**config.mk**
```make
export PLATFORM = asap7
export DESIGN_NAME = program_sequencer
export DESIGN_NICKNAME = d
export VERILOG_FILES = /design/src/rtl/program_sequencer.sv
export SDC_FILE = /design/constraint.sdc
export NUM_CORES = 1
export LEC_CHECK = 0
export BUFFER_PORTS_ARGS = -buffer_cell BUFx2_ASAP7_75t_R
export CORE_ASPECT_RATIO = 0.7
export CORE_MARGIN = 1.2
export CORE_UTILIZATION = 45
export CORNER = BC
export CTS_BUF_LIST = BUFx4_ASAP7_75t_R BUFx8_ASAP7_75t_R
export DETAILED_ROUTE_END_ITERATION = 8
export PLACE_DENSITY_LB_ADDON = 0.25
export SETUP_SLACK_MARGIN = 20.0
export SLEW_MARGIN = 20
export SYNTH_ARGS = -nofsm -noshare
export SYNTH_HDL_FRONTEND = slang
export SYNTH_SLANG_ARGS = --single-unit
```
**constraint.sdc**
```tcl
# times in ps, capacitances in fF
create_clock -name clk -period 252 [get_ports clk]
set_input_delay 12.6 -clock clk [delete_from_list [all_inputs] [get_ports clk]]
set_output_delay 12.6 -clock clk [all_outputs]
set_load 1 [all_outputs]
```
**src/rtl/program_sequencer.sv**
```systemverilog
// Instruction-supply stage: assembles a byte-streamed program into a word memory, then issues
// the stored words in order over a valid/ready port, once or looping.
module program_sequencer #(
  parameter int unsigned DEPTH = 8,
  parameter int unsigned AW    = 3
) (
  input  logic            clk,
  input  logic            reset,
  input  logic            load_start,
  input  logic            load_valid,
  input  logic [7:0]      load_byte,
  output logic            load_ready,
  input  logic            load_done,
  input  logic            start,
  input  logic            loop,
  input  logic            halt,
  output logic            instr_valid,
  output logic [31:0]     instr,
  input  logic            instr_ready,
  output logic [AW-1:0]   pc,
  output logic [AW:0]     prog_len,
  output logic [15:0]     issue_cnt,
  output logic            busy,
  output logic            err
);

  typedef enum logic [1:0] {StIdle, StLoad, StRun} state_e;

  localparam logic [AW:0] LenMax = (AW+1)'(DEPTH);

  state_e      state;
  logic [1:0]  byte_cnt;
  logic [23:0] asm_q;
  logic [31:0] mem [DEPTH];

  logic       accept;
  logic       word_wr;
  logic       last;
  logic       xfer;
  logic [1:0] cnt_next;

  assign busy        = (state != StIdle);
  assign load_ready  = (state == StLoad) && (prog_len < LenMax);
  assign instr_valid = (state == StRun);
  assign instr       = instr_valid ? mem[pc] : '0;

  // A restart in the same cycle discards any byte offered alongside it.
  assign accept   = load_ready && load_valid && !load_start;
  assign word_wr  = accept && (byte_cnt == 2'd3);
  assign cnt_next = accept ? byte_cnt + 2'd1 : byte_cnt;
  assign last     = ({1'b0, pc} == prog_len - (AW+1)'(1));
  assign xfer     = instr_valid && instr_ready;

  // Program memory is deliberately left unreset.
  always_ff @(posedge clk) begin
    if (word_wr) begin
      mem[prog_len[AW-1:0]] <= {asm_q, load_byte};
    end
  end

  always_ff @(posedge clk or posedge reset) begin
    if (reset) begin
      state     <= StIdle;
      pc        <= '0;
      prog_len  <= '0;
      byte_cnt  <= '0;
      asm_q     <= '0;
      issue_cnt <= '0;
      err       <= 1'b0;
    end else begin
      case (state)
        StIdle: begin
          if (load_start) begin
            state    <= StLoad;
            prog_len <= '0;
            byte_cnt <= '0;
            err      <= 1'b0;
          end else if (start && (prog_len != '0)) begin
            state     <= StRun;
            pc        <= '0;
            issue_cnt <= '0;
          end
        end
        StLoad: begin
          if (load_start) begin
            prog_len <= '0;
            byte_cnt <= '0;
            err      <= 1'b0;
          end else begin
            if (load_valid && !load_ready) err <= 1'b1;
            if (accept) begin
              asm_q    <= {asm_q[15:0], load_byte};
              byte_cnt <= cnt_next;
            end
            if (word_wr) prog_len <= prog_len + (AW+1)'(1);
            // The same-cycle byte has already been counted into cnt_next.
            if (load_done) begin
              state <= StIdle;
              if (cnt_next != 2'd0) begin
                err      <= 1'b1;
                byte_cnt <= '0;
              end
            end
          end
        end
        StRun: begin
          if (xfer) begin
            issue_cnt <= issue_cnt + 16'd1;
            if (last) begin
              pc <= '0;
              if (!loop) state <= StIdle;
            end else begin
              pc <= pc + AW'(1);
            end
          end
          if (halt) begin
            state <= StIdle;
            pc    <= '0;
          end
        end
        default: state <= StIdle;
      endcase
    end
  end

endmodule
```
## Yosys cells after proc, flatten, opt, wreduce, memory -nomap -nowiden

Memory sizes are Yosys's and may differ from the RTL's.
Cells that the tools add are included.

| word-level totals | value |
|---|---|
| flip-flop bits (word level) | 52 |
| bits in writable memories | 256 |
| input port bits | 17 |
| output and inout bits | 59 |
| memories | 1 |

Memories:

| memory | depth | bits a word | rd ports | clocked after Yosys merged registers in | wr ports | RTL line | text |
|---|---|---|---|---|---|---|---|
| mem | 8 | 32 | 1 | 0 | 1 | 34 | `logic [31:0] mem [DEPTH];` |

| cells by class | value |
|---|---|
| add/sub/neg operators | 5 |
| magnitude comparators | 1 |
| equal/unequal tests | 15 |
| mux-type cells | 39 |
| bitwise gates (word level) | 1 |
| reductions and logical operators | 21 |

Operators by type and width:

| cell | count |
|---|---|
| 16-bit 2-to-1 mux | 3 |
| 32-bit 2-to-1 mux | 1 |
| 16-bit case mux with 2 select lines | 1 |
| 2-bit 2-to-1 mux | 14 |
| 16-bit by 1-bit adder with 16-bit output, second input constant | 1 |
| 3-bit 2-to-1 mux | 5 |
| 4-bit 2-to-1 mux | 3 |
| 2-bit inequality test, second input constant | 5 |
| 3-bit inequality test, second input constant | 3 |
| 4-bit case mux with 2 select lines | 1 |
| 4-bit AND reduction | 2 |
| 2-bit nonzero test | 4 |
| 1-bit logical AND | 7 |
| 1-bit 2-to-1 mux | 7 |
| 3-bit by 2-bit inequality test with 1-bit output, second input constant | 2 |
| 2-bit case mux with 3 select lines | 1 |
| 3-bit case mux with 2 select lines | 1 |
| 3-bit AND reduction | 2 |
| 6-bit AND reduction | 1 |
| 4-bit by 1-bit adder with 4-bit output, second input constant | 1 |
| 2-bit == test, second input constant | 2 |
| 3-bit by 4-bit == test with 1-bit output | 1 |
| 4-bit less-than comparator, second input constant | 1 |
| 2-bit case mux with 2 select lines | 1 |
| other kinds (11) | 12 |

## Longest topological paths before layout

Gate-level depths: netlist of run 1.

| logic depth | value |
|---|---|
| word-level depth | 10 |
| depth in mapped cells | 8 |

## Worst setup path after synthesis of run 1

OpenSTA, ideal clock, no wires.

| path | value |
|---|---|
| path kind | register to register |
| from | register state[1] |
| to | memory mem[3][2] |
| arrival | 211.0 ps |
| data required time | 236.9 ps |
| slack | 25.9 ps |
| stages on the path, launching flop included | 7 |
| path buffers | 2 |
| cell sequence | DFFASRHQNx1 -> BUFx2 -> AND5x1 -> AND2x2 -> AND3x1 -> BUFx2 -> OA21x2 |

| between the ends | value |
|---|---|
| longest elaborated chain between the ends | 7 |

Ends and longest elaborated chain:

| item | RTL line | text |
|---|---|---|
| start, declared | 31 | `state_e state;` |
| start signal, assigned | 63 | `state <= StIdle;` |
| start signal, assigned | 74 | `state <= StLoad;` |
| start signal, assigned | 79 | `state <= StRun;` |
| 2-bit by 1-bit == test with 1-bit output | 43 | `assign load_ready = (state == StLoad) && (prog_len < LenMax);` |
| 1-bit logical AND | 43 |  |
| 1-bit logical AND (2 in series) | 48 | `assign accept = load_ready && load_valid && !load_start;` |
| 1-bit logical AND | 49 | `assign word_wr = accept && (byte_cnt == 2'd3);` |
| 1-bit 2-to-1 mux | 56 | `if (word_wr) begin` |
| 1-bit 2-to-1 mux (implied by the code) | 57 | `mem[prog_len[AW-1:0]] <= {asm_q, load_byte};` |
| end, declared | 34 |  |

Every way passes these cells.

## Worst setup path after layout of run 1

| path | value |
|---|---|
| from | register pc[0] |
| to | output instr[22] |

| between the ends | value |
|---|---|
| longest elaborated chain between the ends | 2 |

Ends and longest elaborated chain:

| item | RTL line | text |
|---|---|---|
| start, declared | 20 | `output logic [AW-1:0] pc,` |
| start signal, assigned | 113 | `pc <= pc + AW'(1);` |
| memory read 8 x 32 bit | - |  |
| 32-bit 2-to-1 mux | 45 | `assign instr = instr_valid ? mem[pc] : '0;` |
| end, declared | 18 | `output logic [31:0] instr,` |

Every way passes these cells.

==> impl_metrics.ini, run 1 <==
[cells_and_area]
multi_input_area_sq_um = 112
stdcell_area_sq_um = 256
post-route-util_pct = 52.4
num-fill-cells = 2453
drive_above_1_share_pct = 42.1
regArea_sq_um = 94.4
n_antenna_cell = 0
area_growth_pct = 13.9
fin_nets = 1888

[min_path]
hp-class = primary input to register
holdPathStages = 5
hold_start = load_byte[5]
holdPathEnd = mem[0][5]

[worst_setup_path]
crit_path_max_fanout = 12
crit_arrival_ps = 261
end_kind = output pin
crit_type = register to output pin
critPathRequiredTime_ps = 239
r2r_slack_ps = 12
r2r_cells = 8
cp-start-kind = register
reg2reg_from = state[1]
r2r_end = mem[3][23]

[clocking]
cts_tree = done
cts_buffers = 36
worstSkewPairLatency_ps = 62
clock-root-buffer = BUFx8
cts_max_level = 2
clk_path_buf_depth = 3
cts_sinks = 308
clk_pin_slew_ps = 12

[sta]
tightest_slew_ps = 140
fin_crit_sh_pct = 109
min_period_ps = 274
relSlewSlack_pct = 56.2
setup_ws_ps = -21.7
setup-violations-final = 32
fmax_mhz = 3650
fin_skew_ps = 4.11
rsz0062_at_grt = yes
whs_ps = 4.21
maxSlewViolCount = 0
timing.final.hold_violations = 0

[place]
gp_congestion = 0.554
dpl_worst_slack_ps = 17.6
dpl-instance-area_sq_um = 233
dp_hpwl_um = 3160
io_buffers = 75

[synth]
ys_async_sr_fraction_pct = 16.9
avgSynthCellArea_sq_um = 0.133
syn_inst = 1689
ys_seq_area_share_pct = 42.0
yosys.area.top_type = DFFHQNx1
synth_top_cell_area_share_pct = 33.2
synth_cell_types = 36
synth_ff_type = DFFHQNx1
syn_area_sq_um = 225
ys_ff_latch = 308
synth.area.top_cells = DFFHQNx1, AOI21x1, DFFASRHQNx1, OA211x2, NAND2x1
yosys_warnings = 1

[job]
cap_violations = 0

[detailed_routing]
wl_m2_um = 2260
wl_m3_um = 2420
routed_wl_um = 5360
postRouteAntennaNets = 0
wl_m4_um = 590
drtIter0Drc = 345
drt_first_pass_iters = 4
via_count = 15811
vias_per_cell = 7.65
drcViolationCount = 0
avgRoutedWirePerCell_um = 2.59

[floorplan]
coreArea_sq_um = 489
start_util_pct = 46.0
die_h_um = 21.1
die_w_um = 29.1
dieArea_sq_um = 614
num_rows = 68
ios = 76

[grt]
grt.total_usage_pct = 10.0
grt-ovfl-total = 0
grt_pass1_vias = 13680
grt_max_degree = 53
grt_pass1_wl_um = 7870

[run_status]
violations = setup timing
run_status = finished, violations left

[power_and_ir_drop]
vdd_ir_drop_max_mv = 6.76
p_per_area_nw_per_um2 = 16600
p_leak_uw = 0.197
-- worst max-delay path, cell delays in order (launching register included) --
cell	delay, ps
DFFASRHQNx1	45
BUFx6f	19
BUFx12f	15
BUFx16f	20
NAND2x1	8
OA211x2	27
OR3x1	24
AND3x1	15
BUFx2	14
-- worst max-delay path by stage --
stage | startpoint | to | slack (ps) | cells past startpoint
after detailed placement | prog_len[3] | mem[1][2] | 18 | 6
after floorplan | state[1] | mem[3][2] | 26 | 6
after CTS | pc[0] | instr[15] | -21 | 8
after global routing | pc[0] | instr[22] | -30 | 8
after global placement | prog_len[3] | mem[1][6] | 17 | 6
final | pc[0] | instr[22] | -22 | 8
-- Yosys cell counts, drive strengths merged (2+ instances only) --
master / number
XOR2: 2
DFFHQN: 256
OA211: 138
OR4: 10
XNOR2: 5
AO211: 4
OAI21: 9
OR5: 8
NAND2: 178
DFFASRHQN: 52
AND5: 2
AND4: 3
AND2: 227
OR3: 71
OR2: 22
OA21: 71
AND3: 36
INV: 165
AO221: 2
AO21: 34
NOR2: 19
AOI21: 211
BUF: 156
AOI211: 2
-- layer usage --
layer  share of wire [%]  GRT usage (%)
M7                     0              0
M6                     0              0
M5                   1.8           1.50
M4                    11           2.22
M3                    45           18.8
M2                    42           26.3
-- where the power goes --
group | switching (uW) | internal, uW
Combinational | 225 | 274
Sequential | 215 | 1950
Clock | 665 | 930
Total | 1100 | 3150
-- placed cells by master, fill, tap and decap left out, types with 3 or more instances in the layout --
cell,synthesis,routed
AND2x2,155,145
AND2x4,72,81
AND3x1,36,35
AND4x1,3,3
AO211x2,4,4
AO21x1,34,34
AOI21x1,211,211
BUFx10,0,4
BUFx12f,0,14
BUFx2,134,104
BUFx3,8,79
BUFx4,0,20
BUFx4f,3,9
BUFx6f,11,32
BUFx8,0,44
DFFASRHQNx1,52,52
DFFHQNx1,256,256
INVx1,165,162
INVx2,0,4
NAND2x1,177,173
NAND2x2,1,5
NOR2x1,19,19
OA211x2,138,138
OA21x2,71,71
OAI21x1,9,9
OR2x2,22,22
OR3x1,71,71
OR4x1,10,8
OR4x2,0,3
OR5x1,5,4
OR5x2,3,4
TIEHIx1,1,52
XNOR2x2,5,5
-- state kept, by name, summed over array words and instances (netlist names) --
signal / flops
pc: 3
asm_q: 24
mem: 256
state: 2
prog_len: 4
byte_cnt: 2
issue_cnt: 16
err: 1
-- cell type report --
class | count | area share [%]
clock inverters | 3 | 0.0740
multi-input cells | 1060 | 43.7
inverters | 165 | 2.84
repair buffers | 248 | 10.1
tie cells | 52 | 0.889
flip-flops and latches | 308 | 36.9
clock buffers | 60 | 3.62
well taps | 171 | 1.95
-- through the flow --
step                instances  TNS, ps  total power (uW)
floorplan                1740        0              2590
global placement         1907        0              2650
detailed placement       1907        0              2660
CTS                      2045     -568              4250
global route             2067     -788              4360
finish                   2067     -501              4260
-- cell families after synthesis --
family / after synthesis / share of synthesized area [%]
xor gates and xnor gates: 7 / 0.500
AOI/OAI and AO/OA: 476 / 24.2
other: 1 / 0.0195
and+or+nand+nor: 576 / 24.6
DFF: 308 / 42.0
buffers and inverters: 321 / 8.74
-- timing repair --
action	4_1_cts	5_1_grt
setup buffers	19	13
hold buffers	45	0
endpoints found under the hold margin	136	0
cloned	11	9
pin swaps	1	17
endpoints found under the setup margin	69	150
resized for setup	55	76
Note: power is estimated with default switching activity, not from simulation.
==> inputs of run 2 (changes only) <==
clock period = 250 ps   (was 252 ps; I/O delays follow)
==> run 2 against run 1 <==
- critical path depth is the same
- die area did not move
- the flow still finishes with violations (setup timing)
- hold slack improved by 1.5 ps
- worst setup slack worse by 2.3 ps
- register-to-register slack improved by 3 ps
- routed wire length is 1.4% lower
- non-clock buffer count fell by 5
- power is 0.76% higher
- clock power about the same
- sequential share of layout area about the same
- via count increased by 0.53%
==> impl_metrics.ini, run 2 (synthesis gave the netlist of run 1 again) <==
[sta]
fin_skew_ps = 5.16
maxSlewViolCount = 0
fmax_mhz = 3650
fin_crit_sh_pct = 110
min_period_ps = 274
timing.final.hold_violations = 0
relSlewSlack_pct = 60.1
tightest_slew_ps = 128
setup_ws_ps = -24.1
rsz0062_at_grt = yes
setup-violations-final = 32

[floorplan]
ios = 76
start_util_pct = 46.0
coreArea_sq_um = 489
die_w_um = 29.1
dieArea_sq_um = 614
num_rows = 68
die_h_um = 21.1

[clocking]
cts_tree = done
cts_sinks = 308
clk_path_buf_depth = 3
worstSkewPairLatency_ps = 64
cts_buffers = 35
clock-root-buffer = BUFx8
cts_max_level = 2
clk_pin_slew_ps = 12

[detailed_routing]
postRouteAntennaNets = 0
wl_m3_um = 2380
vias_per_cell = 7.71
wl_m4_um = 572
avgRoutedWirePerCell_um = 2.56
drcViolationCount = 0
drtIter0Drc = 314
routed_wl_um = 5290
via_count = 15895
wl_m2_um = 2230
drt_first_pass_iters = 4

[place]
gp_congestion = 0.557
dp.cells = 1908
dpl_worst_slack_ps = 11.9
dp_hpwl_um = 3140
io_buffers = 75

[grt]
grt_max_degree = 53
grt_pass1_wl_um = 7860
grt-ovfl-total = 0
grt.total_usage_pct = 9.89
grt_pass1_vias = 13870

[job]
cap_violations = 0

[worst_setup_path]
cp-start-kind = register
crit_arrival_ps = 262
crit_type = register to output pin
critPathRequiredTime_ps = 238
end_kind = output pin
crit_path_max_fanout = 7
r2r_cells = 8

[cells_and_area]
multi_input_area_sq_um = 112
fin_nets = 1882
final_cell_mix = DFFHQNx1, AOI21x1, NAND2x1
area_growth_pct = 13.8
n_antenna_cell = 0
num-fill-cells = 2448
regArea_sq_um = 94.4
largest_reg_flops = 256
layout_commonest_cell = DFFHQNx1
final_cells = 2062
drive_above_1_share_pct = 41.9

[run_status]
violations = setup timing
run_status = finished, violations left

[power_and_ir_drop]
p_leak_uw = 0.196
vdd_ir_drop_max_mv = 6.50
p_per_area_nw_per_um2 = 16800

[min_path]
hp-class = primary input to register
holdPathStages = 5
## run 2: cell count changes in the layout (fill, tap and decap cells not counted), sizes merged
cell | previous run | this run
BUF | 308 | 299
INV | 168 | 172
## run 2: repair_timing
action / CTS / global route
setup buffers: 12 / 11
pin swaps: 5 / 46
endpoints found under the hold margin: 136 / 0
gates cloned: 17 / 6
hold buffers: 45 / 0
gates resized for setup: 90 / 47
setup endpoints to repair: 58 / 135
## run 2: stage by stage
| stage | util [%] | cell area, sq um | hold slack, ps | TNS (ps) | total power (uW) |
|---|---|---|---|---|---|
| 2_1_floorplan | - | 227 | 20.1 | 0 | 2610 |
| 3_3_place_gp | 47.7 | 233 | 32.2 | 0 | 2680 |
| 3_5_place_dp | 47.7 | 233 | 33.1 | 0 | 2690 |
| 4_1_cts | 51.6 | 252 | 1.29 | -604 | 4290 |
| 5_1_grt | 52.3 | 256 | 3.54 | -916 | 4390 |
| 6_report | 52.3 | 256 | 5.74 | -629 | 4290 |
## run 2: worst max-delay path: stages, from the launching register on
cell and delay [ps]:
DFFASRHQNx1 45, BUFx6f 20, BUFx12f 16, BUFx12f 19, NAND2x2 6, OA211x2 27
OR3x1 23, AND3x1 15, BUFx3 14
## run 2: layer usage
metal	share of wire, %	global-route usage [%]	vias up
M1	-	-	5865
M2	42	25.8	8963
M3	45	18.6	955
M4	11	2.28	112
M5	2.0	1.56	0
M6	0	0	0
M7	0	0	-
## run 2: path summary, 6_finish.rpt
check                           startpoint  slack (ps)           end
worst max register to register    state[1]          15     mem[1][6]
max in group asynchronous            reset         210     asm_q[23]
worst min-delay path            load_start           6   prog_len[2]
min in group asynchronous            reset          10  issue_cnt[2]
worst max-delay path                 pc[0]         -24     instr[17]
worst min register to register  mem[0][11]          37    mem[0][11]
## run 2: layout make-up
cell class                 count  area share [%]
tie                           52           0.890
inverter                     165            2.84
clock buffer                  56            3.49
timing repair buffer         243            9.98
clock inverter                 7           0.177
multi-input combinational   1060            43.8
tap                          171            1.95
sequential                   308            36.9
## run 2: where the power goes
| group | switching, uW | internal, uW |
|---|---|---|
| Combinational | 247 | 284 |
| Clock | 683 | 915 |
| Sequential | 197 | 1960 |
| Total | 1130 | 3160 |
==> inputs of run 3 (changes only) <==
CELL_PAD_IN_SITES_DETAIL_PLACEMENT = 1   (was not set)
CELL_PAD_IN_SITES_GLOBAL_PLACEMENT = 2   (was not set)
CORE_UTILIZATION = 39   (was 45)
==> run 3 against run 2 <==
- the run still ends with setup timing unresolved
- clock skew is 1.3 ps lower
- clock power is essentially flat
- sequential power is essentially flat
- cell count is 1.6% higher
- via count is 1.7% higher
- register-to-register slack got worse by 9 ps
- design area increased by 2.1%
- die area increased by 14%
==> impl_metrics.ini, run 3 (synthesis gave the netlist of run 1 again) <==
[detailed_routing]
wl_m2_um = 2610
drcViolationCount = 0
routed_wl_um = 5910
wl_m3_um = 2700
via_count = 16173
wl_m4_um = 470
vias_per_cell = 7.72
drt_first_pass_iters = 4
avgRoutedWirePerCell_um = 2.82
drtIter0Drc = 259
postRouteAntennaNets = 0

[cells_and_area]
regArea_sq_um = 94.4
layout_commonest_cell = DFFHQNx1
largest_reg_flops = 256
fin_nets = 1900
multi_input_area_sq_um = 113
num-fill-cells = 3518
area_growth_pct = 16.2
n_antenna_cell = 0
final_cell_mix = DFFHQNx1, AOI21x1, NAND2x1
stdcell_area_sq_um = 261
drive_above_1_share_pct = 42.9

[run_status]
violations = setup timing
run_status = finished, violations left

[clocking]
clk_pin_slew_ps = 12
worstSkewPairLatency_ps = 63
clk_path_buf_depth = 3
clock-root-buffer = BUFx8
cts_tree = done
cts_buffers = 37
cts_sinks = 308
cts_max_level = 2

[sta]
min_period_ps = 278
setup-violations-final = 32
fin_crit_sh_pct = 111
rsz0062_at_grt = yes
timing.final.hold_violations = 0
maxSlewViolCount = 0
relSlewSlack_pct = 66.9
setup_ws_ps = -27.7
fin_skew_ps = 3.83
tightest_slew_ps = 106
fmax_mhz = 3600

[min_path]
holdPathEnd = state[0]
hold_start = load_start
holdPathStages = 4
hp-class = primary input to register

[grt]
grt-ovfl-total = 0
grt_max_degree = 49
grt.total_usage_pct = 9.64
grt_pass1_vias = 14467
grt_pass1_wl_um = 8430

[floorplan]
ios = 76
die_h_um = 22.5
start_util_pct = 39.8
num_rows = 73
dieArea_sq_um = 699
coreArea_sq_um = 564
die_w_um = 31.1

[power_and_ir_drop]
p_per_area_nw_per_um2 = 16500
p_leak_uw = 0.206
vdd_ir_drop_max_mv = 5.02
p_total_uw = 4310

[place]
gp_congestion = 0.560
dpl-instance-area_sq_um = 235
io_buffers = 75
dp_hpwl_um = 3520

[job]
cap_violations = 0

[worst_setup_path]
r2r_end = mem[4][7]
critPathRequiredTime_ps = 238
crit_type = register to output pin
cp-start-kind = register
r2r_slack_ps = 6
crit_arrival_ps = 265
crit_path_max_fanout = 22
r2r_cells = 8
reg2reg_from = state[1]
end_kind = output pin
run 3: cell count changes in the layout (fill, tap and decap cells not counted), sizes merged:
cell / delta
INV: +2
BUF: +18
run 3: how the worst max path moves through the flow:
stage,startpoint,end,slack (ps),depth (start not counted)
finish,pc[1],instr[5],-28,7
global route,pc[1],instr[5],-36,7
CTS,pc[0],instr[5],-24,8
detailed placement,prog_len[3],mem[6][27],19,6
global placement,state[1],mem[6][27],20,6
floorplan,state[1],mem[3][2],24,6
run 3: timing repair:
action | CTS | global route
gates resized for setup | 92 | 104
cloned | 11 | 13
pin swaps | 11 | 54
setup buffers | 9 | 18
setup endpoints to repair | 97 | 128
hold buffers | 47 | 0
hold endpoints to repair | 102 | 0
run 3: per-stage QoR:
stage / std cells / util (%) / hold slack [ps] / setup WS [ps] / setup TNS [ps]
finish: 2094 / 46.3 / 6.46 / -27.7 / -624
global route: 2094 / 46.3 / 3.28 / -35.9 / -954
CTS: 2063 / 44.9 / 1.65 / -23.5 / -610
detailed placement: 1929 / 41.6 / 33.2 / 19.3 / 0
global placement: 1929 / 41.6 / 33.1 / 19.9 / 0
floorplan: 1740 / - / 20.1 / 23.9 / 0
run 3: power by group:
group	leakage, uW	internal [uW]	switching [uW]	total, uW
logic	0.159	285	225	510
clock network	0.00784	910	702	1610
registers	0.0389	1960	224	2180
total	0.206	3160	1150	4310
run 3: critical path, cell delays in order (launching register included):
cell         delay (ps)
DFFASRHQNx1          42
BUFx6f               17
INVx5                 8
BUFx12f              14
OA211x2              40
OR3x1                21
OA211x2              26
BUFx2                14
run 3: area by class of cell:
| class | count | area share (%) |
|---|---|---|
| clock buffers | 58 | 3.41 |
| clock inverters | 9 | 0.207 |
| inverters | 165 | 2.81 |
| multi-input cells | 1060 | 43.4 |
| flip-flops and latches | 308 | 36.1 |
| well taps | 183 | 2.04 |
| tie cells | 52 | 0.871 |
| repair buffers | 259 | 11.2 |
run 3: layer usage:
| metal | vias to the layer above | share of wire (%) | track usage (%) |
|---|---|---|---|
| M1 | 5903 | - | - |
| M2 | 9352 | 44 | 24.6 |
| M3 | 785 | 46 | 18.5 |
| M7 | - | 0 | 0 |
| M6 | 0 | 0 | 0 |
| M4 | 133 | 8.0 | 2.30 |
| M5 | 0 | 2.1 | 1.53 |
